This run uses the IHP SG13G2 PDK with a modified .lib file. The gates' delay, capacitance and power values were changed, so the results differ from those of the original IHP SG13G2. The other PDK files (.lef, .gds, wire RC) are unchanged.

--- config.mk ---
export PLATFORM = ihp-sg13g2
export DESIGN_NAME = rsp_seq_flat
export DESIGN_NICKNAME = d
export VERILOG_FILES = /design/src/rtl/rsp_seq_if.sv /design/src/rtl/rsp_seq.sv /design/src/flat_wrapper.sv
export SDC_FILE = /design/constraint.sdc
export NUM_CORES = 1
export LEC_CHECK = 0
export ABC_CLOCK_PERIOD_IN_PS = 8990
export BUFFER_PORTS_ARGS = -buffer_cell sg13g2_buf_4
export CORE_ASPECT_RATIO = 0.5
export CORE_MARGIN = 24
export CORE_UTILIZATION = 46
export CTS_BUF_LIST = sg13g2_buf_4 sg13g2_buf_8 sg13g2_buf_16
export CTS_CLUSTER_DIAMETER = 80
export DETAILED_ROUTE_END_ITERATION = 10
export GPL_TIMING_DRIVEN = 1
export LIB_FILES = /design/modified/sg13g2_stdcell_typ_1p20V_25C.lib
export PLACE_DENSITY = 0.8
export SETUP_SLACK_MARGIN = 0.4
export SLEW_MARGIN = 30
export SYNTH_ARGS = -nofsm -noshare
export SYNTH_HDL_FRONTEND = slang
export SYNTH_SLANG_ARGS = --single-unit
--- constraint.sdc ---
create_clock -name clk_i -period 8.99 [get_ports clk_i]
set_clock_uncertainty 0.2 [all_clocks]
set_input_delay 0.899 -clock clk_i [delete_from_list [all_inputs] [get_ports clk_i]]
set_output_delay 0.899 -clock clk_i [all_outputs]
set_load 0.01 [all_outputs]
--- src/rtl/rsp_seq_if.sv ---
// Link between the response sequencer and the CMD-line response receiver.
// The sequencer arms the receiver, tells it the expected length and forces
// it inactive on timeout/abort. The receiver reports the start bit, the
// finished response and its status.
interface rsp_seq_if #(
    parameter int RspWidth = 120
);
    logic                receiving_i;
    logic                rsp_valid_i;
    logic                rsp_end_bit_err_i;
    logic                rsp_crc_corr_i;
    logic [RspWidth-1:0] rsp_i;
    logic                start_listening_o;
    logic                long_rsp_o;
    logic                timeout_o;

    // Sequencer side
    modport master (
        input  receiving_i,
        input  rsp_valid_i,
        input  rsp_end_bit_err_i,
        input  rsp_crc_corr_i,
        input  rsp_i,
        output start_listening_o,
        output long_rsp_o,
        output timeout_o
    );

    // Receiver side
    modport slave (
        output receiving_i,
        output rsp_valid_i,
        output rsp_end_bit_err_i,
        output rsp_crc_corr_i,
        output rsp_i,
        input  start_listening_o,
        input  long_rsp_o,
        input  timeout_o
    );
endinterface

--- src/rtl/rsp_seq.sv ---
// Response sequencer for the CMD line. Per issued command it decides whether
// a response is expected and how long it is, arms the receiver two clk_i
// cycles after the command end bit, enforces the Ncr timeout, latches the
// payload and turns the receiver status into one-cycle completion/error
// pulses for the interrupt status logic.
module rsp_seq #(
    parameter int TimeoutTicks = 64,
    parameter int RspWidth     = 120
) (
    input  logic                clk_i,
    input  logic                rst_i,
    input  logic                clk_en_i,
    input  logic                cmd_issue_i,
    input  logic [1:0]          rsp_type_i,
    input  logic [5:0]          cmd_index_i,
    input  logic                crc_check_en_i,
    input  logic                index_check_en_i,
    input  logic                cmd_end_i,
    input  logic                abort_i,
    rsp_seq_if.master           rx,
    output logic                cmd_inhibit_o,
    output logic [RspWidth-1:0] rsp_o,
    output logic                rsp_wr_o,
    output logic                cmd_complete_o,
    output logic                crc_err_o,
    output logic                end_bit_err_o,
    output logic                index_err_o
);

    typedef enum logic [2:0] {
        S_IDLE,
        S_WAIT_END,
        S_GAP,
        S_LISTEN,
        S_RECEIVE,
        S_REPORT
    } state_t;

    localparam logic [1:0] TYPE_NONE = 2'b00;
    localparam logic [1:0] TYPE_R2   = 2'b01;
    // Tick that brings the counter up to TimeoutTicks
    localparam logic [7:0] TO_LAST   = 8'(TimeoutTicks - 1);

    state_t              state_q, state_d;
    logic [1:0]          type_q, type_d;
    logic [5:0]          idx_q, idx_d;
    logic                crc_en_q, crc_en_d;
    logic                idx_en_q, idx_en_d;
    logic [7:0]          cnt_q, cnt_d;
    logic                to_q, to_d;
    logic                crc_bad_q, crc_bad_d;
    logic                ebe_q, ebe_d;
    logic                idx_bad_q, idx_bad_d;
    logic [RspWidth-1:0] rsp_q, rsp_d;
    logic                rsp_wr_q, rsp_wr_d;
    logic                sl_q, sl_d;
    logic                to_pulse;
    logic                report_ok;

    // State and captured-field registers
    always_ff @(posedge clk_i or posedge rst_i) begin
        if (rst_i) begin
            state_q   <= S_IDLE;
            type_q    <= '0;
            idx_q     <= '0;
            crc_en_q  <= 1'b0;
            idx_en_q  <= 1'b0;
            cnt_q     <= '0;
            to_q      <= 1'b0;
            crc_bad_q <= 1'b0;
            ebe_q     <= 1'b0;
            idx_bad_q <= 1'b0;
            rsp_q     <= '0;
            rsp_wr_q  <= 1'b0;
            sl_q      <= 1'b0;
        end else begin
            state_q   <= state_d;
            type_q    <= type_d;
            idx_q     <= idx_d;
            crc_en_q  <= crc_en_d;
            idx_en_q  <= idx_en_d;
            cnt_q     <= cnt_d;
            to_q      <= to_d;
            crc_bad_q <= crc_bad_d;
            ebe_q     <= ebe_d;
            idx_bad_q <= idx_bad_d;
            rsp_q     <= rsp_d;
            rsp_wr_q  <= rsp_wr_d;
            sl_q      <= sl_d;
        end
    end

    // Next-state logic, field capture, tick counting and timeout detection
    always_comb begin
        state_d   = state_q;
        type_d    = type_q;
        idx_d     = idx_q;
        crc_en_d  = crc_en_q;
        idx_en_d  = idx_en_q;
        cnt_d     = cnt_q;
        to_d      = to_q;
        crc_bad_d = crc_bad_q;
        ebe_d     = ebe_q;
        idx_bad_d = idx_bad_q;
        rsp_d     = rsp_q;
        rsp_wr_d  = 1'b0;
        sl_d      = 1'b0;
        to_pulse  = 1'b0;

        case (state_q)
            S_IDLE: begin
                if (cmd_issue_i) begin
                    type_d    = rsp_type_i;
                    idx_d     = cmd_index_i;
                    crc_en_d  = crc_check_en_i;
                    idx_en_d  = index_check_en_i;
                    // Stale flags must not leak into a no-response REPORT
                    to_d      = 1'b0;
                    crc_bad_d = 1'b0;
                    ebe_d     = 1'b0;
                    idx_bad_d = 1'b0;
                    state_d   = S_WAIT_END;
                end
            end
            S_WAIT_END: begin
                if (cmd_end_i) begin
                    state_d = (type_q == TYPE_NONE) ? S_REPORT : S_GAP;
                end
            end
            S_GAP: begin
                // Registered so the arm pulse lands on the first LISTEN cycle,
                // the 2nd clk_i cycle after the end bit
                sl_d    = 1'b1;
                cnt_d   = '0;
                state_d = S_LISTEN;
            end
            S_LISTEN: begin
                // A start bit in the same cycle as the final tick wins
                if (rx.receiving_i) begin
                    state_d = S_RECEIVE;
                end else if (clk_en_i) begin
                    cnt_d = cnt_q + 8'd1;
                    if (cnt_q == TO_LAST) begin
                        to_pulse = 1'b1;
                        to_d     = 1'b1;
                        state_d  = S_REPORT;
                    end
                end
            end
            S_RECEIVE: begin
                if (rx.rsp_valid_i) begin
                    rsp_d     = rx.rsp_i;
                    rsp_wr_d  = 1'b1;
                    crc_bad_d = crc_en_q & ~rx.rsp_crc_corr_i;
                    ebe_d     = rx.rsp_end_bit_err_i;
                    // R2 carries no command index field
                    idx_bad_d = idx_en_q & (type_q != TYPE_R2) &
                                (rx.rsp_i[37:32] != idx_q);
                    state_d   = S_REPORT;
                end
            end
            S_REPORT: begin
                state_d = S_IDLE;
            end
            default: begin
                state_d = S_IDLE;
            end
        endcase

        // Abort overrides everything: back to IDLE, payload untouched, and a
        // timeout pulse if the receiver might be active
        if (abort_i) begin
            state_d  = S_IDLE;
            rsp_d    = rsp_q;
            rsp_wr_d = 1'b0;
            sl_d     = 1'b0;
            to_pulse = (state_q == S_LISTEN) || (state_q == S_RECEIVE);
        end
    end

    assign report_ok = (state_q == S_REPORT) && !to_q && !abort_i;

    assign rx.start_listening_o = sl_q;
    assign rx.long_rsp_o        = (state_q != S_IDLE) && (type_q == TYPE_R2);
    assign rx.timeout_o         = to_pulse;
    assign cmd_inhibit_o        = (state_q != S_IDLE);
    assign rsp_o                = rsp_q;
    assign rsp_wr_o             = rsp_wr_q;
    assign cmd_complete_o       = report_ok;
    assign crc_err_o            = report_ok & crc_bad_q;
    assign end_bit_err_o        = report_ok & ebe_q;
    assign index_err_o          = report_ok & idx_bad_q;

endmodule

--- src/flat_wrapper.sv ---
// flat-port wrapper written by rule: the top's interface ports become plain ports
module rsp_seq_flat 
#(
    parameter int TimeoutTicks = 64,
    parameter int RspWidth     = 120
)
  (clk_i, rst_i, clk_en_i, cmd_issue_i, rsp_type_i, cmd_index_i, crc_check_en_i, index_check_en_i, cmd_end_i, abort_i, cmd_inhibit_o, rsp_o, rsp_wr_o, cmd_complete_o, crc_err_o, end_bit_err_o, index_err_o, rx_receiving_i, rx_rsp_valid_i, rx_rsp_end_bit_err_i, rx_rsp_crc_corr_i, rx_rsp_i, rx_start_listening_o, rx_long_rsp_o, rx_timeout_o);
  rsp_seq_if #(.RspWidth(RspWidth)) rx_i ();
  input  logic clk_i;
  input  logic rst_i;
  input  logic clk_en_i;
  input  logic cmd_issue_i;
  input  logic [1:0] rsp_type_i;
  input  logic [5:0] cmd_index_i;
  input  logic crc_check_en_i;
  input  logic index_check_en_i;
  input  logic cmd_end_i;
  input  logic abort_i;
  output logic cmd_inhibit_o;
  output logic [RspWidth-1:0] rsp_o;
  output logic rsp_wr_o;
  output logic cmd_complete_o;
  output logic crc_err_o;
  output logic end_bit_err_o;
  output logic index_err_o;
  input wire logic [$bits(rx_i.receiving_i)-1:0] rx_receiving_i;
  input wire logic [$bits(rx_i.rsp_valid_i)-1:0] rx_rsp_valid_i;
  input wire logic [$bits(rx_i.rsp_end_bit_err_i)-1:0] rx_rsp_end_bit_err_i;
  input wire logic [$bits(rx_i.rsp_crc_corr_i)-1:0] rx_rsp_crc_corr_i;
  input wire logic [$bits(rx_i.rsp_i)-1:0] rx_rsp_i;
  output wire logic [$bits(rx_i.start_listening_o)-1:0] rx_start_listening_o;
  output wire logic [$bits(rx_i.long_rsp_o)-1:0] rx_long_rsp_o;
  output wire logic [$bits(rx_i.timeout_o)-1:0] rx_timeout_o;
  assign rx_i.receiving_i = rx_receiving_i;
  assign rx_i.rsp_valid_i = rx_rsp_valid_i;
  assign rx_i.rsp_end_bit_err_i = rx_rsp_end_bit_err_i;
  assign rx_i.rsp_crc_corr_i = rx_rsp_crc_corr_i;
  assign rx_i.rsp_i = rx_rsp_i;
  assign rx_start_listening_o = rx_i.start_listening_o;
  assign rx_long_rsp_o = rx_i.long_rsp_o;
  assign rx_timeout_o = rx_i.timeout_o;
  rsp_seq #(.TimeoutTicks(TimeoutTicks), .RspWidth(RspWidth)) u_core (.clk_i(clk_i), .rst_i(rst_i), .clk_en_i(clk_en_i), .cmd_issue_i(cmd_issue_i), .rsp_type_i(rsp_type_i), .cmd_index_i(cmd_index_i), .crc_check_en_i(crc_check_en_i), .index_check_en_i(index_check_en_i), .cmd_end_i(cmd_end_i), .abort_i(abort_i), .rx(rx_i), .cmd_inhibit_o(cmd_inhibit_o), .rsp_o(rsp_o), .rsp_wr_o(rsp_wr_o), .cmd_complete_o(cmd_complete_o), .crc_err_o(crc_err_o), .end_bit_err_o(end_bit_err_o), .index_err_o(index_err_o));
endmodule
--- ihp-sg13g2_excerpts/config.mk ---
# From ihp-sg13g2/config.mk (excerpt)
# A value set with ?= is a default, which the design's own settings replace.
export DONT_USE_CELLS += \
sg13g2_lgcp_1 \
sg13g2_sighold \
sg13g2_slgcp_1 \
sg13g2_dfrbp_2
export MIN_ROUTING_LAYER    ?= Metal2
export MAX_ROUTING_LAYER    ?= Metal5
--- ihp-sg13g2_excerpts/tech.lef ---
# From ihp-sg13g2/lef/sg13g2_tech.lef (excerpt)
LAYER Metal1
  TYPE ROUTING ;
  DIRECTION HORIZONTAL ;
  PITCH 0.42 ;
  WIDTH 0.16 ;
END Metal1
LAYER Metal2
  TYPE ROUTING ;
  DIRECTION VERTICAL ;
  PITCH 0.48 ;
  WIDTH 0.20 ;
END Metal2
LAYER Metal3
  TYPE ROUTING ;
  DIRECTION HORIZONTAL ;
  PITCH 0.42 ;
  WIDTH 0.20 ;
END Metal3
LAYER Metal4
  TYPE ROUTING ;
  DIRECTION VERTICAL ;
  PITCH 0.48 ;
  WIDTH 0.20 ;
END Metal4
LAYER Metal5
  TYPE ROUTING ;
  DIRECTION HORIZONTAL ;
  PITCH 0.42 ;
  WIDTH 0.20 ;
END Metal5
# From ihp-sg13g2/lef/sg13g2_stdcell.lef (excerpt)
SITE CoreSite
  CLASS CORE ;
  SIZE 0.48 BY 3.78 ;
END CoreSite
--- ihp-sg13g2_excerpts/setRC.tcl ---
# From ihp-sg13g2/setRC.tcl (excerpt)
# Resistance in kohm and capacitance in pF, per um of wire. Final timing uses extracted values instead.
set_layer_rc -layer Metal2 -resistance 2.53519E-03 -capacitance 1.69121E-04
set_layer_rc -layer Metal3 -resistance 1.54329E-03 -capacitance 1.82832E-04
set_layer_rc -layer Metal4 -resistance 6.31424E-04 -capacitance 1.66454E-04
set_layer_rc -layer Metal5 -resistance 6.84051E-04 -capacitance 8.57431E-05
set_wire_rc -signal -resistance 2.07259E-03 -capacitance 1.73072E-04
set_wire_rc -clock -resistance 2.48603E-03 -capacitance 1.44812E-04
--- ihp-sg13g2_excerpts/modified/cells.lib ---
/* Modified .lib (not the original IHP SG13G2 values) */
/* An excerpt, not the whole library; the values are the modified ones that the flow read. Cells:
   for some kinds of gate, the type with the most total area after synthesis of run 1. It also
   covers part of the worst setup path after layout of run 1. Some of that path's arcs have their
   delay table, with only the index points near the path's slews and loads. Further tables are
   examples, with their first few index points only. Everything else is left out. */
/* /design/modified/sg13g2_stdcell_typ_1p20V_25C.lib (modified) */
library (sg13g2_stdcell_typ_1p20V_25C) {
  delay_model : table_lookup;
  capacitive_load_unit (1,pf);
  leakage_power_unit : "1pW";
  time_unit : "1ns";
  voltage_unit : "1V";
  nom_voltage : 1.2;
  power_lut_template (POWER_7x7ds1) {
    variable_1 : input_transition_time;
    variable_2 : total_output_net_capacitance;
  }
  lu_table_template (TIMING_DELAY_7x7ds1) {
    variable_1 : input_net_transition;
    variable_2 : total_output_net_capacitance;
  }
  power_lut_template (passive_POWER_7x1ds1) {
    variable_1 : input_transition_time;
  }
  cell (sg13g2_a22oi_1) {
    area : 10.8486;
    cell_leakage_power : 163.861;
    pin (Y) {
      direction : "output";
      function : "!((A1*A2)+(B1*B2))";
      max_capacitance : 0.3;
      timing () {
        related_pin : "A1";
        timing_sense : negative_unate;
        timing_type : combinational;
        cell_rise (TIMING_DELAY_7x7ds1) {
          index_1 ("0.0186, 0.0966");
          index_2 ("0.001, 0.0234, 0.039");
          values ( \
            "0.0827352, 0.283892, 0.421884", \
            "0.125503, 0.33485, 0.473413" \
          );
        }
      }
    }
    pin (A1) {
      direction : "input";
      capacitance : 0.00356915;
    }
    pin (A2) {
      direction : "input";
      capacitance : 0.00356004;
    }
    pin (B1) {
      direction : "input";
      capacitance : 0.00349355;
    }
    pin (B2) {
      direction : "input";
      capacitance : 0.0034677;
    }
  }
  cell (sg13g2_and2_1) {
    area : 9.072;
    cell_leakage_power : 189.902;
    pin (X) {
      direction : "output";
      function : "(A*B)";
      max_capacitance : 0.3;
      timing () {
        related_pin : "B";
        timing_sense : positive_unate;
        timing_type : combinational;
        cell_rise (TIMING_DELAY_7x7ds1) {
          index_1 ("0.3294, 0.6408");
          index_2 ("0.001, 0.0234, 0.039");
          values ( \
            "0.291202, 0.430574, 0.513462", \
            "0.370301, 0.524373, 0.606374" \
          );
        }
      }
    }
    pin (A) {
      direction : "input";
      capacitance : 0.00251713;
    }
    pin (B) {
      direction : "input";
      capacitance : 0.00251076;
    }
  }
  cell (sg13g2_buf_1) {
    area : 7.2576;
    pin (X) {
      direction : "output";
      function : "A";
      max_capacitance : 0.3;
      timing () {
        related_pin : "A";
        timing_sense : positive_unate;
        timing_type : combinational;
        cell_fall (TIMING_DELAY_7x7ds1) {
          index_1 ("0.0186, 0.0966");
          index_2 ("0.0234, 0.039, 0.0648");
          values ( \
            "0.124075, 0.16419, 0.230193", \
            "0.163456, 0.203648, 0.269704" \
          );
        }
      }
    }
    pin (A) {
      direction : "input";
      capacitance : 0.00271607;
    }
  }
  cell (sg13g2_buf_16) {
    area : 45.36;
    cell_leakage_power : 1385.39;
    pin (X) {
      direction : "output";
      function : "A";
      max_capacitance : 4.8;
      internal_power () {
        related_pin : "A";
        rise_power (POWER_7x7ds1) {
          index_1 ("0.0186, 0.0966");
          index_2 ("0.001, 0.3744");
          values ( \
            "0.086432, 0.0961845", \
            "0.0850729, 0.091842" \
          );
        }
      }
    }
    pin (A) {
      direction : "input";
      capacitance : 0.0204599;
    }
  }
  cell (sg13g2_buf_4) {
    area : 14.5152;
    pin (X) {
      direction : "output";
      function : "A";
      max_capacitance : 1.2;
      timing () {
        related_pin : "A";
        timing_sense : positive_unate;
        timing_type : combinational;
        cell_fall (TIMING_DELAY_7x7ds1) {
          index_1 ("0.0186, 0.0966");
          index_2 ("0.001, 0.0936");
          values ( \
            "0.0718113, 0.145643", \
            "0.114822, 0.189813" \
          );
        }
      }
    }
    pin (A) {
      direction : "input";
      capacitance : 0.00444258;
    }
  }
  cell (sg13g2_dfrbpq_1) {
    area : 48.9888;
    cell_leakage_power : 546.252;
    pin (Q) {
      direction : "output";
      function : "IQ";
      max_capacitance : 0.3;
      timing () {
        related_pin : "CLK";
        timing_sense : non_unate;
        timing_type : rising_edge;
        cell_rise (TIMING_DELAY_7x7ds1) {
          index_1 ("0.0186, 0.0966, 0.174");
          index_2 ("0.001, 0.0234");
          values ( \
            "0.175069, 0.248143", \
            "0.217149, 0.290866", \
            "0.245898, 0.31948" \
          );
        }
      }
    }
    pin (CLK) {
      direction : "input";
      capacitance : 0.00235423;
      internal_power () {
        rise_power (passive_POWER_7x1ds1) {
          index_1 ("0.0186, 0.0966");
          values ( \
            "0.0108259, 0.0104473" \
          );
        }
      }
    }
    pin (D) {
      direction : "input";
      capacitance : 0.00120668;
    }
    pin (RESET_B) {
      direction : "input";
      capacitance : 0.00432366;
    }
    ff (IQ,IQN) {
      clear : "RESET_B'";
      clocked_on : "CLK";
      next_state : "D";
    }
  }
  cell (sg13g2_inv_1) {
    area : 5.4432;
    cell_leakage_power : 90.7246;
    pin (Y) {
      direction : "output";
      function : "!(A)";
      max_capacitance : 0.3;
      timing () {
        related_pin : "A";
        timing_sense : negative_unate;
        timing_type : combinational;
        cell_rise (TIMING_DELAY_7x7ds1) {
          index_1 ("0.0186, 0.0966, 0.174");
          index_2 ("0.001, 0.0234, 0.039");
          values ( \
            "0.0240607, 0.0993294, 0.14992", \
            "0.0466051, 0.149033, 0.20164", \
            "0.0578674, 0.188405, 0.247147" \
          );
        }
      }
    }
    pin (A) {
      direction : "input";
      capacitance : 0.0026954;
    }
  }
  cell (sg13g2_mux2_1) {
    area : 18.144;
    cell_leakage_power : 468.044;
    pin (X) {
      direction : "output";
      function : "(!S*A0)+(S*A1)";
      max_capacitance : 0.3;
      timing () {
        related_pin : "A0";
        timing_sense : positive_unate;
        timing_type : combinational;
        cell_rise (TIMING_DELAY_7x7ds1) {
          index_1 ("0.0186, 0.0966, 0.174");
          index_2 ("0.001, 0.0234");
          values ( \
            "0.12131, 0.229746", \
            "0.17584, 0.284787", \
            "0.212948, 0.323266" \
          );
        }
      }
      internal_power () {
        related_pin : "S";
        rise_power (POWER_7x7ds1) {
          index_1 ("0.0186, 0.0966, 0.174");
          index_2 ("0.001, 0.0234, 0.039");
          values ( \
            "0.00980291, 0.010214, 0.0102437", \
            "0.00970426, 0.0100945, 0.0101575", \
            "0.00967057, 0.00998431, 0.0100508" \
          );
        }
      }
    }
    pin (A0) {
      direction : "input";
      capacitance : 0.00291958;
    }
    pin (A1) {
      direction : "input";
      capacitance : 0.00302884;
    }
    pin (S) {
      direction : "input";
      capacitance : 0.00530283;
    }
  }
  cell (sg13g2_nand2b_1) {
    area : 9.072;
    cell_leakage_power : 141.48;
    pin (Y) {
      direction : "output";
      function : "!(!A_N*B)";
      max_capacitance : 0.3;
      timing () {
        related_pin : "A_N";
        timing_sense : positive_unate;
        timing_type : combinational;
        cell_rise (TIMING_DELAY_7x7ds1) {
          index_1 ("0.0186, 0.0966, 0.174");
          index_2 ("0.001, 0.0234");
          values ( \
            "0.0635497, 0.143427", \
            "0.104238, 0.184812", \
            "0.1299, 0.21121" \
          );
        }
      }
    }
    pin (A_N) {
      direction : "input";
      capacitance : 0.00213007;
    }
    pin (B) {
      direction : "input";
      capacitance : 0.0028741;
    }
  }
  cell (sg13g2_nor2_1) {
    area : 7.2576;
    cell_leakage_power : 110.288;
    pin (Y) {
      direction : "output";
      function : "!(A+B)";
      max_capacitance : 0.3;
    }
    pin (A) {
      direction : "input";
      capacitance : 0.0026758;
    }
    pin (B) {
      direction : "input";
      capacitance : 0.00256877;
    }
  }
  cell (sg13g2_nor4_1) {
    area : 10.8864;
    pin (Y) {
      direction : "output";
      function : "!(A+B+C+D)";
      max_capacitance : 0.3;
      timing () {
        related_pin : "B";
        timing_sense : negative_unate;
        timing_type : combinational;
        cell_rise (TIMING_DELAY_7x7ds1) {
          index_1 ("0.0966, 0.174");
          index_2 ("0.0234, 0.039");
          values ( \
            "0.480887, 0.699658", \
            "0.505882, 0.725111" \
          );
        }
      }
    }
    pin (A) {
      direction : "input";
      capacitance : 0.00262834;
    }
    pin (B) {
      direction : "input";
      capacitance : 0.00264264;
    }
    pin (C) {
      direction : "input";
      capacitance : 0.00261565;
    }
    pin (D) {
      direction : "input";
      capacitance : 0.00249268;
    }
  }
  cell (sg13g2_o21ai_1) {
    area : 9.072;
    cell_leakage_power : 186.161;
    pin (Y) {
      direction : "output";
      function : "!((A1+A2)*B1)";
      max_capacitance : 0.3;
      timing () {
        related_pin : "A1";
        timing_sense : negative_unate;
        timing_type : combinational;
        cell_rise (TIMING_DELAY_7x7ds1) {
          index_1 ("0.0186, 0.0966");
          index_2 ("0.001, 0.0234, 0.039");
          values ( \
            "0.126999, 0.424891, 0.62887", \
            "0.181162, 0.486461, 0.690977" \
          );
        }
      }
    }
    pin (A1) {
      direction : "input";
      capacitance : 0.00414701;
    }
    pin (A2) {
      direction : "input";
      capacitance : 0.00410894;
    }
    pin (B1) {
      direction : "input";
      capacitance : 0.00394784;
    }
  }
  cell (sg13g2_or4_1) {
    area : 14.5152;
    cell_leakage_power : 114.18;
    pin (X) {
      direction : "output";
      function : "(A+B+C+D)";
      max_capacitance : 0.3;
      timing () {
        related_pin : "A";
        timing_sense : positive_unate;
        timing_type : combinational;
        cell_rise (TIMING_DELAY_7x7ds1) {
          index_1 ("0.0186, 0.0966");
          index_2 ("0.001, 0.0234");
          values ( \
            "0.110106, 0.223621", \
            "0.180327, 0.293592" \
          );
        }
      }
    }
    pin (A) {
      direction : "input";
      capacitance : 0.00235494;
    }
    pin (B) {
      direction : "input";
      capacitance : 0.00227241;
    }
    pin (C) {
      direction : "input";
      capacitance : 0.00224259;
    }
    pin (D) {
      direction : "input";
      capacitance : 0.00216788;
    }
  }
  cell (sg13g2_xnor2_1) {
    area : 14.5152;
    cell_leakage_power : 280.464;
    pin (Y) {
      direction : "output";
      function : "!(A^B)";
      max_capacitance : 0.3;
      timing () {
        related_pin : "A";
        timing_sense : non_unate;
        timing_type : combinational;
        cell_rise (TIMING_DELAY_7x7ds1) {
          index_1 ("0.0186, 0.0966, 0.174");
          index_2 ("0.001, 0.0234, 0.039");
          values ( \
            "0.0902975, 0.309449, 0.458736", \
            "0.136017, 0.362848, 0.512739", \
            "0.164418, 0.408969, 0.560155" \
          );
        }
      }
    }
    pin (A) {
      direction : "input";
      capacitance : 0.00663371;
    }
    pin (B) {
      direction : "input";
      capacitance : 0.00600421;
    }
  }
}
# results with the modified .lib
# Word level (Yosys, flattened, before mapping)
# Cells that the tools add are included.
[totals]
regBits = 147
in_bits = 140
out_inout_bits = 129
[op_classes]
eq_ne = 19
n_mux = 33
reduce_logical = 18
bitwise_logic = 8
addsub = 1
[op_table]
columns = ["op", "count"]
rows = [
  ["3-bit 2-to-1 mux", 8],
  ["1-bit 2-to-1 mux", 17],
  ["8-bit 2-to-1 mux", 2],
  ["8-bit case mux with 2 select lines", 1],
  ["3-bit case mux with 5 select lines", 1],
  ["5-bit AND reduction", 2],
  ["3-bit != test (second input constant)", 3],
  ["3-bit AND reduction", 3],
  ["8-bit by 1-bit adder with 8-bit output (second input constant)", 1],
  ["8-bit by 6-bit == test with 1-bit output (second input constant)", 1],
  ["2-bit != test (second input constant)", 4],
  ["1-bit case mux with 2 select lines", 4],
  ["1-bit bitwise AND", 6],
  ["3-bit by 2-bit == test with 1-bit output (second input constant)", 2],
  ["3-bit == test (second input constant)", 2],
  ["6-bit != test", 1],
  ["2-bit nonzero test", 3],
  ["2-bit by 1-bit != test with 1-bit output (second input constant)", 2],
  ["4-bit by 3-bit != test with 1-bit output (second input constant)", 1],
  ["4-bit != test (second input constant)", 1],
  ["3-bit by 1-bit == test with 1-bit output (second input constant)", 1],
  ["1-bit logical AND", 3],
  ["3-bit zero test", 1],
  ["3-bit nonzero test", 1],
  ["6 further kinds", 8],
]

# Longest topological paths before layout
# Gate-level depths: netlist of run 1.
[logic_depth]
depth_word = 6
ltp_mapped = 9
ltp_nobuf = 5

# Worst setup path after synthesis of run 1
# Ideal clock, no wire load.
[synth_path]
kind = "input port to output port"
from = "input port abort_i"
to = "output port crc_err_o"
arrival_ns = 1.759
slack_ns = 6.132
cell_stages = 3
cell_sequence = "buf_2 -> nor4_1 -> and2_1"
[synth_via]
elab_chain_len = 3
[synth_lines]
columns = ["element", "line_no", "rtl"]
rows = [
  ["start, declared", "flat_wrapper.sv:18", "input logic abort_i;"],
  ["1-bit zero test", "rsp_seq.sv:181", "assign report_ok = (state_q == S_REPORT) && !to_q && !abort_i;"],
  ["1-bit logical AND", "rsp_seq.sv:181", ""],
  ["named net cmd_complete_o", "flat_wrapper.sv:22", "output logic cmd_complete_o;"],
  ["1-bit bitwise AND", "rsp_seq.sv:190", "assign crc_err_o = report_ok & crc_bad_q;"],
  ["end, declared", "flat_wrapper.sv:23", "output logic crc_err_o;"],
]
# The timed path passes the listed nets, and every way through them passes these cells.

# Worst setup path after layout of run 1
[layout_path]
from = "input port abort_i"
to = "output port end_bit_err_o"
[layout_via]
elab_chain_len = 3
[layout_lines]
columns = ["element", "line_no", "rtl"]
rows = [
  ["1-bit zero test", "rsp_seq.sv:181", ""],
  ["1-bit logical AND", "rsp_seq.sv:181", ""],
  ["1-bit bitwise AND", "rsp_seq.sv:191", "assign end_bit_err_o = report_ok & ebe_q;"],
  ["end, declared", "flat_wrapper.sv:24", "output logic end_bit_err_o;"],
]
# No other way between the ends.

# The excerpt's cells in the synthesized netlist of run 1
[synth_cell_usage]
columns = ["cell", "count", "area_um2"]
rows = [
  ["dfrbpq_1", 147, 7201.4],
  ["mux2_1", 131, 2376.9],
  ["buf_16", 10, 453.6],
  ["nor2_1", 14, 101.6],
  ["xnor2_1", 6, 87.1],
  ["nand2b_1", 9, 81.6],
  ["o21ai_1", 9, 81.6],
  ["inv_1", 8, 43.5],
  ["nor4_1", 4, 43.5],
  ["and2_1", 4, 36.3],
  ["a22oi_1", 3, 32.5],
  ["buf_4", 2, 29.0],
  ["or4_1", 1, 14.5],
  ["types not in the excerpt (19)", 45, 569.7],
  ["all cells", 393, 11153.0],
]

# Worst setup path after layout of run 1, arc by arc
# Loads are pin plus wire capacitance. Wire resistance can move a delay away from a plain table lookup.
[layout_launch]
kind = "input port to output port"
port_arrival_ns = 0.8990
[layout_arcs]
columns = ["cell", "pins", "edge_in_out", "wire_delay_in_ns", "in_slew_ns", "output_load_pF", "arc_delay_ns"]
rows = [
  ["buf_4", "A->X", "fall->fall", 0.0002, 0.0003, 0.0135, 0.0716],
  ["buf_1", "A->X", "fall->fall", 0.0001, 0.0280, 0.0380, 0.1659],
  ["nor4_1", "B->Y", "fall->rise", 0.0008, 0.1411, 0.0256, 0.5250],
  ["and2_1", "B->X", "rise->rise", 0.0004, 0.5559, 0.0111, 0.4162],
  ["buf_4", "A->X", "rise->rise", 0.0002, 0.1268, 0.0138, 0.1550],
]
[layout_capture]
arrival_ns = 2.2345
required_time_ns = 7.8910
slack_ns = 5.6565

# results with the modified .lib
==> results of run 1 <==
-- sequential cells by signal, summed over array words and instances, names as in the netlist --
| name | cells |
|---|---|
| u_core.rsp_o | 120 |
| u_core.cnt_q | 8 |
| u_core.idx_q | 6 |
| u_core.state_q | 3 |
| u_core.type_q | 2 |
| u_core.crc_bad_q | 1 |
| u_core.crc_en_q | 1 |
| u_core.ebe_q | 1 |
| u_core.idx_bad_q | 1 |
| u_core.idx_en_q | 1 |
| u_core.rsp_wr_o | 1 |
| u_core.rx.start_listening_o | 1 |
| u_core.to_q | 1 |
-- cells in the final DEF, fill, tap and decap left out, drive strengths merged --
cell | netlist | final
a21o | 1 | 1
a21oi | 2 | 2
a221oi | 1 | 1
a22oi | 3 | 3
and2 | 4 | 4
buf | 20 | 362
dfrbpq | 147 | 147
inv | 9 | 22
mux2 | 132 | 132
nand2 | 6 | 6
nand2b | 10 | 10
nand3 | 5 | 5
nand3b | 1 | 1
nand4 | 2 | 2
nor2 | 16 | 16
nor2b | 2 | 2
nor3 | 5 | 5
nor4 | 4 | 4
o21ai | 9 | 9
or2 | 1 | 1
or4 | 1 | 1
xnor2 | 6 | 6
xor2 | 6 | 6
-- layout make-up --
cell class	count	share of cell area [%]
clock buffer	49	9.23
clock inverter	13	0.434
inverter	9	0.312
multi-input combinational	217	20.0
sequential	147	44.2
timing repair buffer	313	25.9
-- worst register-to-register path: stages (launching register included) --
cell and delay, ns:
dfrbpq_1 0.26, nand2b_2 0.18, nor2_2 0.12, nand2_2 0.17, nor2_2 0.19, buf_1 0.25
buf_1 0.23, buf_1 0.24, buf_1 0.27, buf_1 0.31, buf_1 0.31, mux2_1 0.34
-- per-layer routing --
layer   share of wire (%)  wire, um
Metal2                 68     19000
Metal3                 30      8340
Metal4                2.3       656
Metal5                  0         0
-- where the power goes --
part           internal [mW]  total [mW]  switching, mW
clock                  0.630       0.867          0.237
sequential              1.12        1.19         0.0770
combinational          0.315       0.478          0.163
total                   2.06        2.54          0.476
-- cells by family after synthesis --
group	synth area share (%)
flops	64.6
simple gates	4.73
xor+xnor	1.56
buf+inv	6.21
mux	21.5
compound gates	1.43
-- how the worst max path moves through the flow --
stage | end | slack (ns) | start
global route | u_core.rsp_o[47]$_DFFE_PP0P_ | 5.48 | u_core.state_q[1]$_DFFE_PP0P_
global placement | u_core.rsp_o[39]$_DFFE_PP0P_ | 5.48 | rx_rsp_valid_i
finish | end_bit_err_o | 5.66 | abort_i
detailed placement | u_core.rsp_o[75]$_DFFE_PP0P_ | 5.39 | rx_rsp_valid_i
floorplan | u_core.cnt_q[0]$_DFFE_PP0P_ | 5.11 | rst_i
CTS | end_bit_err_o | 5.69 | abort_i
==> summary.md, run 1 <==
| Metric | Value |
|---|---|
| Worst-Margin Slew | `0.556 ns` |
| Leakage | `791 nW` |
| Final Hold Slack | `0.151 ns` |
| Slowest Stage Delay on Critical Path | `0.53 ns` |
| Worst hold endpoint | `u_core.to_q$_DFFE_PP0P_` |
| Via count of the routed design | `4318` |
| Tot GR Track Use | `8.58%` |
| TritonCTS clock tree | `built` |
| Cts hold-fix bufs | `0` |
| FF+latch count, synth | `147` |
| Register area share after synthesis | `64.6%` |
| Synth unique cells | `32` |
| Count leader, synth | `dfrbpq_1` |
| Setup_tns | `0 ns` |
| Horiz. Die Dim | `268 um` |
| WL/cell | `37.5 um` |
| Nets | `877` |
| CP Launch Type | `input port` |
| WP data required | `7.89 ns` |
| Cell area after synthesis | `0.0112 mm^2` |
| VDD IR max | `1.58 mV` |
| Hold path cells | `2` |
| Design area | `0.0163 mm^2` |
| Pwr per Cell Area | `156 mW/mm^2` |
| Slew headroom | `77.8%` |
| Crit path DAT | `2.23 ns` |
| Cell Area, Placed | `0.0147 mm^2` |
| Final slew viol count | `0` |
| Reg2reg setup slack | `5.78 ns` |
| Most frequent cells after synthesis | `dfrbpq_1, mux2_1, nor2_1` |
| Final period utilization | `37.1%` |
| Top cell type's share of synthesized area | `64.6%` |
| Fin. Hold Viols | `0` |
| Tapcells | `0` |
| Gr busiest metal | `Metal2` |
| Longest Clk Path Bufs | `3` |
| Max-fanout violation count | `1` |
| Rows | `28` |
| Port Buf Inserts | `268` |
| Core Util, Final | `70.1%` |
| Average instance area after synthesis | `28.4 um^2` |
| Reg2reg path depth | `11` |
| Vias in the first global route | `4672` |
| Setup bufs post-CTS | `0` |
| Worst setup EP type | `output pin` |
| # resized after CTS | `0` |
| RSZ-0062 raised after global routing | `no` |
| Metal2 GRT Util | `27.3%` |
| Critical Path Most Common Cell | `buf_4` |
| CP Class | `in -> out` |
| # fillers | `933` |
| ANT cells | `0` |
| Syn Nets | `533` |
| Antenna viol nets, final | `0` |
| 1st-pass router iterations | `4` |
| Pre-CTS setup slack | `5.39 ns` |
| # DRC | `0` |
| Final Routed Wirelength | `28000 um` |
| Max Freq | `0.300 GHz` |
| Post-synth top area cell | `dfrbpq_1` |
| Crit path time final | `3.33 ns` |
| Initial Utilization | `47.9%` |
| Status | `complete, but fails checks` |
| Top Ports | `269` |
| Crit path max-delay family | `simple AND/OR/NAND/NOR gates` |
| Cell types occupying the most area after synthesis | `dfrbpq_1, mux2_1, buf_16` |
| Initial DRC Count | `209` |
| CORE AREA | `0.0233 mm^2` |
| Failing checks | `max-fanout violations` |
| Initial antenna violation count | `0` |
| Worst-skew pair later-pin latency | `0.46 ns` |
| FF-to-FF Start | `u_core.state_q[1]$_DFFE_PP0P_` |
| Metal3 usage | `9.29%` |
| Most used DFF post-synth | `dfrbpq_1` |
| Beginning of the worst hold path | `u_core.to_q$_DFFE_PP0P_` |
| Routability congestion estimate | `0.516` |
| Htree depth | `5` |
| RR Endpoint | `u_core.rsp_o[75]$_DFFE_PP0P_` |
| Clock sink count | `147` |
| Vias per cell | `5.77` |
| CP cell instances | `buf_4, buf_1, nor4_1, and2_1, buf_4` |
| Total CTS buffers | `49` |
| First-pass GRT wire length | `39800 um` |
| Grt Metal4 use | `0.190%` |
| Clock Pin Slew Worst Setup and Hold Paths | `0.03 ns` |
| Layout overhead on the synthesized area | `46.2%` |
| Pwr Total | `2.54 mW` |
| Max_cap viols | `0` |
| Share of layout cells above drive strength 1 | `43.4%` |
| Largest net degree at the start of global routing | `17` |
| Buf/Inv on CP | `3` |
| Root Buffer | `buf_8` |
| Post-synthesis cell count | `393` |
| Critical-path maximum fanout | `8` |
| GRT Residual Overflow | `0` |
| Seq. cell area | `0.00720 mm^2` |
| Area of the multi-input gates | `0.00326 mm^2` |
| Die height | `158 um` |
| HP Class | `reg -> reg` |
| Final Setup Violations | `0` |
| Critical path's slowest cell | `nor4_1` |
| Final HPWL DP | `22800 um` |
| Synth Warn # | `1` |
| Die area | `0.0424 mm^2` |
| Number of cells after detailed placement | `686` |
| CP Depth | `5` |
| Final Non-Filler Cells | `748` |
| Final WS setup | `5.66 ns` |
Power figures use the tool's default switching activity.
==> inputs of run 2 (changes only) <==
--- a/config.mk
+++ b/config.mk
@@ -5,17 +5,17 @@
 export SDC_FILE = /design/constraint.sdc
 export NUM_CORES = 1
 export LEC_CHECK = 0
-export ABC_CLOCK_PERIOD_IN_PS = 8990
+export ABC_CLOCK_PERIOD_IN_PS = 2670
 export BUFFER_PORTS_ARGS = -buffer_cell sg13g2_buf_4
 export CORE_ASPECT_RATIO = 0.5
 export CORE_MARGIN = 24
-export CORE_UTILIZATION = 46
+export CORE_UTILIZATION = 45
 export CTS_BUF_LIST = sg13g2_buf_4 sg13g2_buf_8 sg13g2_buf_16
 export CTS_CLUSTER_DIAMETER = 80
 export DETAILED_ROUTE_END_ITERATION = 10
 export GPL_TIMING_DRIVEN = 1
 export LIB_FILES = /design/modified/sg13g2_stdcell_typ_1p20V_25C.lib
-export PLACE_DENSITY = 0.8
+export PLACE_DENSITY = 0.82
 export SETUP_SLACK_MARGIN = 0.4
 export SLEW_MARGIN = 30
 export SYNTH_ARGS = -nofsm -noshare
==> constraint.sdc (replaced) <==
create_clock -name clk_i -period 2.67 [get_ports clk_i]
set_clock_uncertainty 0.2 [all_clocks]
set_input_delay 0.267 -clock clk_i [delete_from_list [all_inputs] [get_ports clk_i]]
set_output_delay 0.267 -clock clk_i [all_outputs]
set_load 0.01 [all_outputs]
# results with the modified .lib
==> summary.md, run 2 (same netlist as run 1, synthesis figures left out) <==
| Metric | Value |
|---|---|
| WL/cell | `45.5 um` |
| Leakage | `683 nW` |
| Worst-skew pair later-pin latency | `0.47 ns` |
| Via count of the routed design | `5836` |
| TritonCTS clock tree | `built` |
| Final WS setup | `0.230 ns` |
| WP data required | `2.20 ns` |
| Worst setup EP type | `output pin` |
| Total CTS buffers | `49` |
| Critical-path maximum fanout | `7` |
| RSZ-0062 raised after global routing | `yes` |
| CP Launch Type | `register` |
| Final Setup Violations | `0` |
| Failing checks | `max-fanout violations` |
| Horiz. Die Dim | `271 um` |
| Nets | `1028` |
| Max Freq | `0.410 GHz` |
| Seq. cell area | `0.00720 mm^2` |
| Die height | `159 um` |
| Crit path time final | `2.44 ns` |
| Final slew viol count | `0` |
| Final period utilization | `91.4%` |
| Clock sink count | `147` |
| Setup_tns | `0 ns` |
| Routability congestion estimate | `0.514` |
| Initial antenna violation count | `0` |
| Vias in the first global route | `5758` |
| Rows | `28` |
| Pre-CTS setup slack | `0.493 ns` |
| Largest net degree at the start of global routing | `17` |
| Longest Clk Path Bufs | `3` |
| # fillers | `685` |
| ANT cells | `0` |
| Most common cell after layout, fill and taps aside | `buf_4` |
| 1st-pass router iterations | `5` |
| Initial DRC Count | `764` |
| CORE AREA | `0.0235 mm^2` |
| Max-fanout violation count | `1` |
| Number of cells after detailed placement | `690` |
| Final Routed Wirelength | `40900 um` |
| Max_cap viols | `0` |
| CP Class | `reg -> out` |
| Slew headroom | `80.3%` |
| Tapcells | `0` |
| Antenna viol nets, final | `0` |
| Final Non-Filler Cells | `899` |
| Tot GR Track Use | `11.4%` |
| Max FFs per register | `120` |
| Root Buffer | `buf_8` |
| GRT Residual Overflow | `0` |
| Htree depth | `5` |
| Top Ports | `269` |
| Status | `complete, but fails checks` |
| Final HPWL DP | `23300 um` |
| Die area | `0.0431 mm^2` |
| Pwr per Cell Area | `482 mW/mm^2` |
| Layout overhead on the synthesized area | `68.2%` |
| Initial Utilization | `47.4%` |
| Pwr Total | `9.05 mW` |
| Worst-Margin Slew | `0.495 ns` |
| HP Class | `in -> reg` |
| Vias per cell | `6.49` |
| Share of layout cells above drive strength 1 | `39.2%` |
| Clock Pin Slew Worst Setup and Hold Paths | `0.03 ns` |
| Most frequent cells in the layout | `buf_4, dfrbpq_1, dlygate4sd3_1` |
| # DRC | `0` |
| Area of the multi-input gates | `0.00330 mm^2` |
| Crit path DAT | `1.97 ns` |
| First-pass GRT wire length | `53900 um` |
| Fin. Hold Viols | `0` |
| VDD IR max | `6.76 mV` |
| Port Buf Inserts | `268` |
[run 2: layer usage]
| layer | up-vias | wire length, um | GRT usage, % |
|---|---|---|---|
| Metal3 | 369 | 12000 | 12.1 |
| Metal4 | 12 | 3340 | 0.894 |
| Metal2 | 2958 | 25500 | 35.4 |
| Metal5 | - | 88 | 0 |
| Metal1 | 2497 | - | - |
[run 2: critical path: stages (launching register included)]
cell      delay (ns)
dfrbpq_1        0.28
buf_4           0.19
inv_2           0.12
nor3_2          0.19
nand2_2         0.14
o21ai_1         0.35
buf_4           0.23
[run 2: where the power goes]
part,switching (mW),internal (mW),total (mW)
clock network,0.906,2.12,3.03
registers,0.327,3.76,4.08
logic,0.726,1.21,1.94
[run 2: worst paths after layout]
| kind | startpoint | cells past startpoint | end | slack (ns) |
|---|---|---|---|---|
| setup / recovery | u_core.state_q[0]$_DFFE_PP0P_ | 6 | rx_timeout_o | 0.23 |
| setup reg to reg | u_core.state_q[1]$_DFFE_PP0P_ | 8 | u_core.rsp_o[40]$_DFFE_PP0P_ | 0.40 |
| hold reg to reg | u_core.rsp_o[73]$_DFFE_PP0P_ | 1 | u_core.rsp_o[73]$_DFFE_PP0P_ | 0.21 |
| min in group asynchronous | rst_i | 3 | u_core.rsp_o[76]$_DFFE_PP0P_ | 0.42 |
| max in group asynchronous | rst_i | 6 | u_core.rsp_o[110]$_DFFE_PP0P_ | 0.94 |
| hold / removal | rx_receiving_i | 5 | u_core.to_q$_DFFE_PP0P_ | 0.11 |
[run 2: layout make-up]
cell class	count	share of cell area [%]
clock buffers	49	8.02
repair buffers	464	35.4
clock inverters	13	0.377
flip-flops and latches	147	38.4
inverters	9	0.280
multi-input cells	217	17.6
[run 2: metrics by stage]
stage               hold slack [ns]  util [%]  area [um^2]
finish                        0.113      79.8        18800
global route                 0.0964      79.8        18800
CTS                          0.0163      79.3        18600
detailed placement            0.166      62.8        14800
global placement              0.140      62.8        14800
floorplan                     0.120         -        11200
[run 2: repair_timing]
action	4_1_cts	5_1_grt
pin swaps	1	9
endpoints found under the hold margin	142	0
setup buffers	2	7
gates resized for setup	3	17
hold buffers	138	0
endpoints found under the setup margin	4	100
==> inputs of run 3 (changes only) <==
--- a/config.mk
+++ b/config.mk
@@ -7,15 +7,17 @@
 export LEC_CHECK = 0
 export ABC_CLOCK_PERIOD_IN_PS = 2670
 export BUFFER_PORTS_ARGS = -buffer_cell sg13g2_buf_4
+export CELL_PAD_IN_SITES_DETAIL_PLACEMENT = 1
+export CELL_PAD_IN_SITES_GLOBAL_PLACEMENT = 2
 export CORE_ASPECT_RATIO = 0.5
 export CORE_MARGIN = 24
-export CORE_UTILIZATION = 45
+export CORE_UTILIZATION = 31
 export CTS_BUF_LIST = sg13g2_buf_4 sg13g2_buf_8 sg13g2_buf_16
 export CTS_CLUSTER_DIAMETER = 80
 export DETAILED_ROUTE_END_ITERATION = 10
 export GPL_TIMING_DRIVEN = 1
 export LIB_FILES = /design/modified/sg13g2_stdcell_typ_1p20V_25C.lib
-export PLACE_DENSITY = 0.82
+export PLACE_DENSITY = 0.8
 export SETUP_SLACK_MARGIN = 0.4
 export SLEW_MARGIN = 30
 export SYNTH_ARGS = -nofsm -noshare
# results with the modified .lib
==> summary.md, run 3 (same netlist as run 1, synthesis figures left out) <==
| Metric | Value |
|---|---|
| Initial Utilization | `32.4%` |
| Reg2reg setup slack | `0.57 ns` |
| CORE AREA | `0.0344 mm^2` |
| Critical path's slowest cell | `dfrbpq_1` |
| Setup_tns | `0 ns` |
| Worst-Margin Slew | `0.340 ns` |
| Total CTS buffers | `49` |
| Final WS setup | `0.462 ns` |
| Final period utilization | `82.7%` |
| Reg2reg path depth | `8` |
| Final Non-Filler Cells | `894` |
| Tot GR Track Use | `8.34%` |
| VDD IR max | `7.79 mV` |
| Die height | `182 um` |
| Final Setup Violations | `0` |
| Initial DRC Count | `303` |
| TritonCTS clock tree | `built` |
| Max_cap viols | `0` |
| Crit path DAT | `1.74 ns` |
| Worst-skew pair later-pin latency | `0.46 ns` |
| Crit path time final | `2.21 ns` |
| Initial antenna violation count | `0` |
| Critical Path Most Common Cell | `o21ai_1` |
| Final HPWL DP | `25700 um` |
| Pwr Total | `8.89 mW` |
| Grt Metal4 use | `0.303%` |
| WP data required | `2.20 ns` |
| Number of cells after detailed placement | `689` |
| Final Routed Wirelength | `36900 um` |
| GRT Residual Overflow | `0` |
| Fin. Hold Viols | `0` |
| Port Buf Inserts | `268` |
| CP Launch Type | `register` |
| Clock Pin Slew Worst Setup and Hold Paths | `0.03 ns` |
| FF-to-FF Start | `u_core.state_q[1]$_DFFE_PP0P_` |
| Final slew viol count | `0` |
| Metal2 GRT Util | `26.5%` |
| RR Endpoint | `u_core.rsp_o[57]$_DFFE_PP0P_` |
| Rows | `34` |
| Slowest Stage Delay on Critical Path | `0.22 ns` |
| Routability congestion estimate | `0.474` |
| Most common cell after layout, fill and taps aside | `buf_4` |
| Pre-CTS setup slack | `0.502 ns` |
| Vias per cell | `5.77` |
| Die area | `0.0576 mm^2` |
| Max FFs per register | `120` |
| Pwr per Cell Area | `475 mW/mm^2` |
| Antenna viol nets, final | `0` |
| RSZ-0062 raised after global routing | `yes` |
| Crit path max-delay family | `buffers and inverters` |
| Buf/Inv on CP | `3` |
| ANT cells | `0` |
| Top Ports | `269` |
| Tapcells | `0` |
| # fillers | `2013` |
| Crit path to | `rx_timeout_o` |
| Setup crit start | `u_core.state_q[2]$_DFFE_PP0P_` |
| Leakage | `1460 nW` |
| Max-fanout violation count | `1` |
| Nets | `1023` |
| Failing checks | `max-fanout violations` |
| CP Depth | `7` |
| Share of layout cells above drive strength 1 | `38.7%` |
| Critical-path maximum fanout | `8` |
| Root Buffer | `buf_8` |
| Core Util, Final | `54.3%` |
| Clock sink count | `147` |
| Seq. cell area | `0.00720 mm^2` |
| Via count of the routed design | `5155` |
| Longest Clk Path Bufs | `3` |
| Status | `complete, but fails checks` |
| # DRC | `0` |
| Vias in the first global route | `5673` |
| Largest net degree at the start of global routing | `17` |
| HP Class | `in -> reg` |
| Gr busiest metal | `Metal2` |
| Horiz. Die Dim | `316 um` |
| Area of the multi-input gates | `0.00329 mm^2` |
| Worst setup EP type | `output pin` |
| CP Class | `reg -> out` |
| Htree depth | `5` |
| Metal3 usage | `8.51%` |
| Slew headroom | `86.4%` |
| First-pass GRT wire length | `52600 um` |
| Max Freq | `0.453 GHz` |
| Most frequent cells in the layout | `buf_4, dfrbpq_1, dlygate4sd3_1` |
| Layout overhead on the synthesized area | `67.7%` |
| WL/cell | `41.3 um` |
| 1st-pass router iterations | `4` |
| CP cell instances | `buf_2, nand2b_1, buf_1, nor2_1, o21ai_1, o21ai_1, buf_4` |
[run 3: cell count changes in the layout (fill, tap and decap cells not counted)]
cell / change
buf_4: -3
buf_2: -2
buf_1: -1
dlygate4sd3_1: +1
nand2_1: -1
nand2_2: +1
nand2b_1: +1
nand2b_2: -1
nor3_1: +1
nor3_2: -1
[run 3: metrics by stage]
step	hold slack, ns	cell area, um^2
2_1_floorplan	0.120	11200
3_3_place_gp	0.142	14800
3_5_place_dp	0.148	14800
4_1_cts	0.0451	18600
5_1_grt	0.0909	18700
6_report	0.0750	18700
[run 3: routing by layer]
metal / vias up / wire (um)
Metal5: - / 0
Metal2: 2585 / 25700
Metal4: 0 / 1060
Metal3: 75 / 10200
Metal1: 2495 / -
[run 3: where the power goes]
| part | internal (mW) | total [mW] | switching, mW |
|---|---|---|---|
| clock network | 2.12 | 2.98 | 0.860 |
| logic | 1.20 | 1.86 | 0.659 |
| registers | 3.76 | 4.04 | 0.288 |
[run 3: layout make-up]
class	count	area share [%]
Clock buffer	49	8.04
Clock inverter	13	0.378
Sequential cell	147	38.5
Timing Repair Buffer	459	35.2
Inverter	9	0.281
Multi-Input combinational cell	217	17.6
[run 3: what timing repair did]
action | CTS | global route
hold endpoints to repair | 141 | 0
setup endpoints to repair | 4 | 58
pin swaps | 1 | 4
hold buffers | 139 | 0
setup buffers | 1 | 3
gates resized for setup | 3 | 10
[run 3: worst min path at each step]
| stage | to | cells after the start | start |
|---|---|---|---|
| after global routing | u_core.cnt_q[6]$_DFFE_PP0P_ | 5 | clk_en_i |
| final | u_core.cnt_q[6]$_DFFE_PP0P_ | 5 | clk_en_i |
| after detailed placement | u_core.to_q$_DFFE_PP0P_ | 2 | u_core.to_q$_DFFE_PP0P_ |
| after global placement | u_core.to_q$_DFFE_PP0P_ | 2 | u_core.to_q$_DFFE_PP0P_ |
| after floorplan | u_core.to_q$_DFFE_PP0P_ | 2 | u_core.to_q$_DFFE_PP0P_ |
| after CTS | u_core.cnt_q[6]$_DFFE_PP0P_ | 5 | clk_en_i |
[run 3: tightest hold or removal path, stage by stage]
cell and delay [ns]:
buf_4 0.07, nand2b_1 0.09, nor4_1 0.09, xnor2_1 0.13, nor2_1 0.04
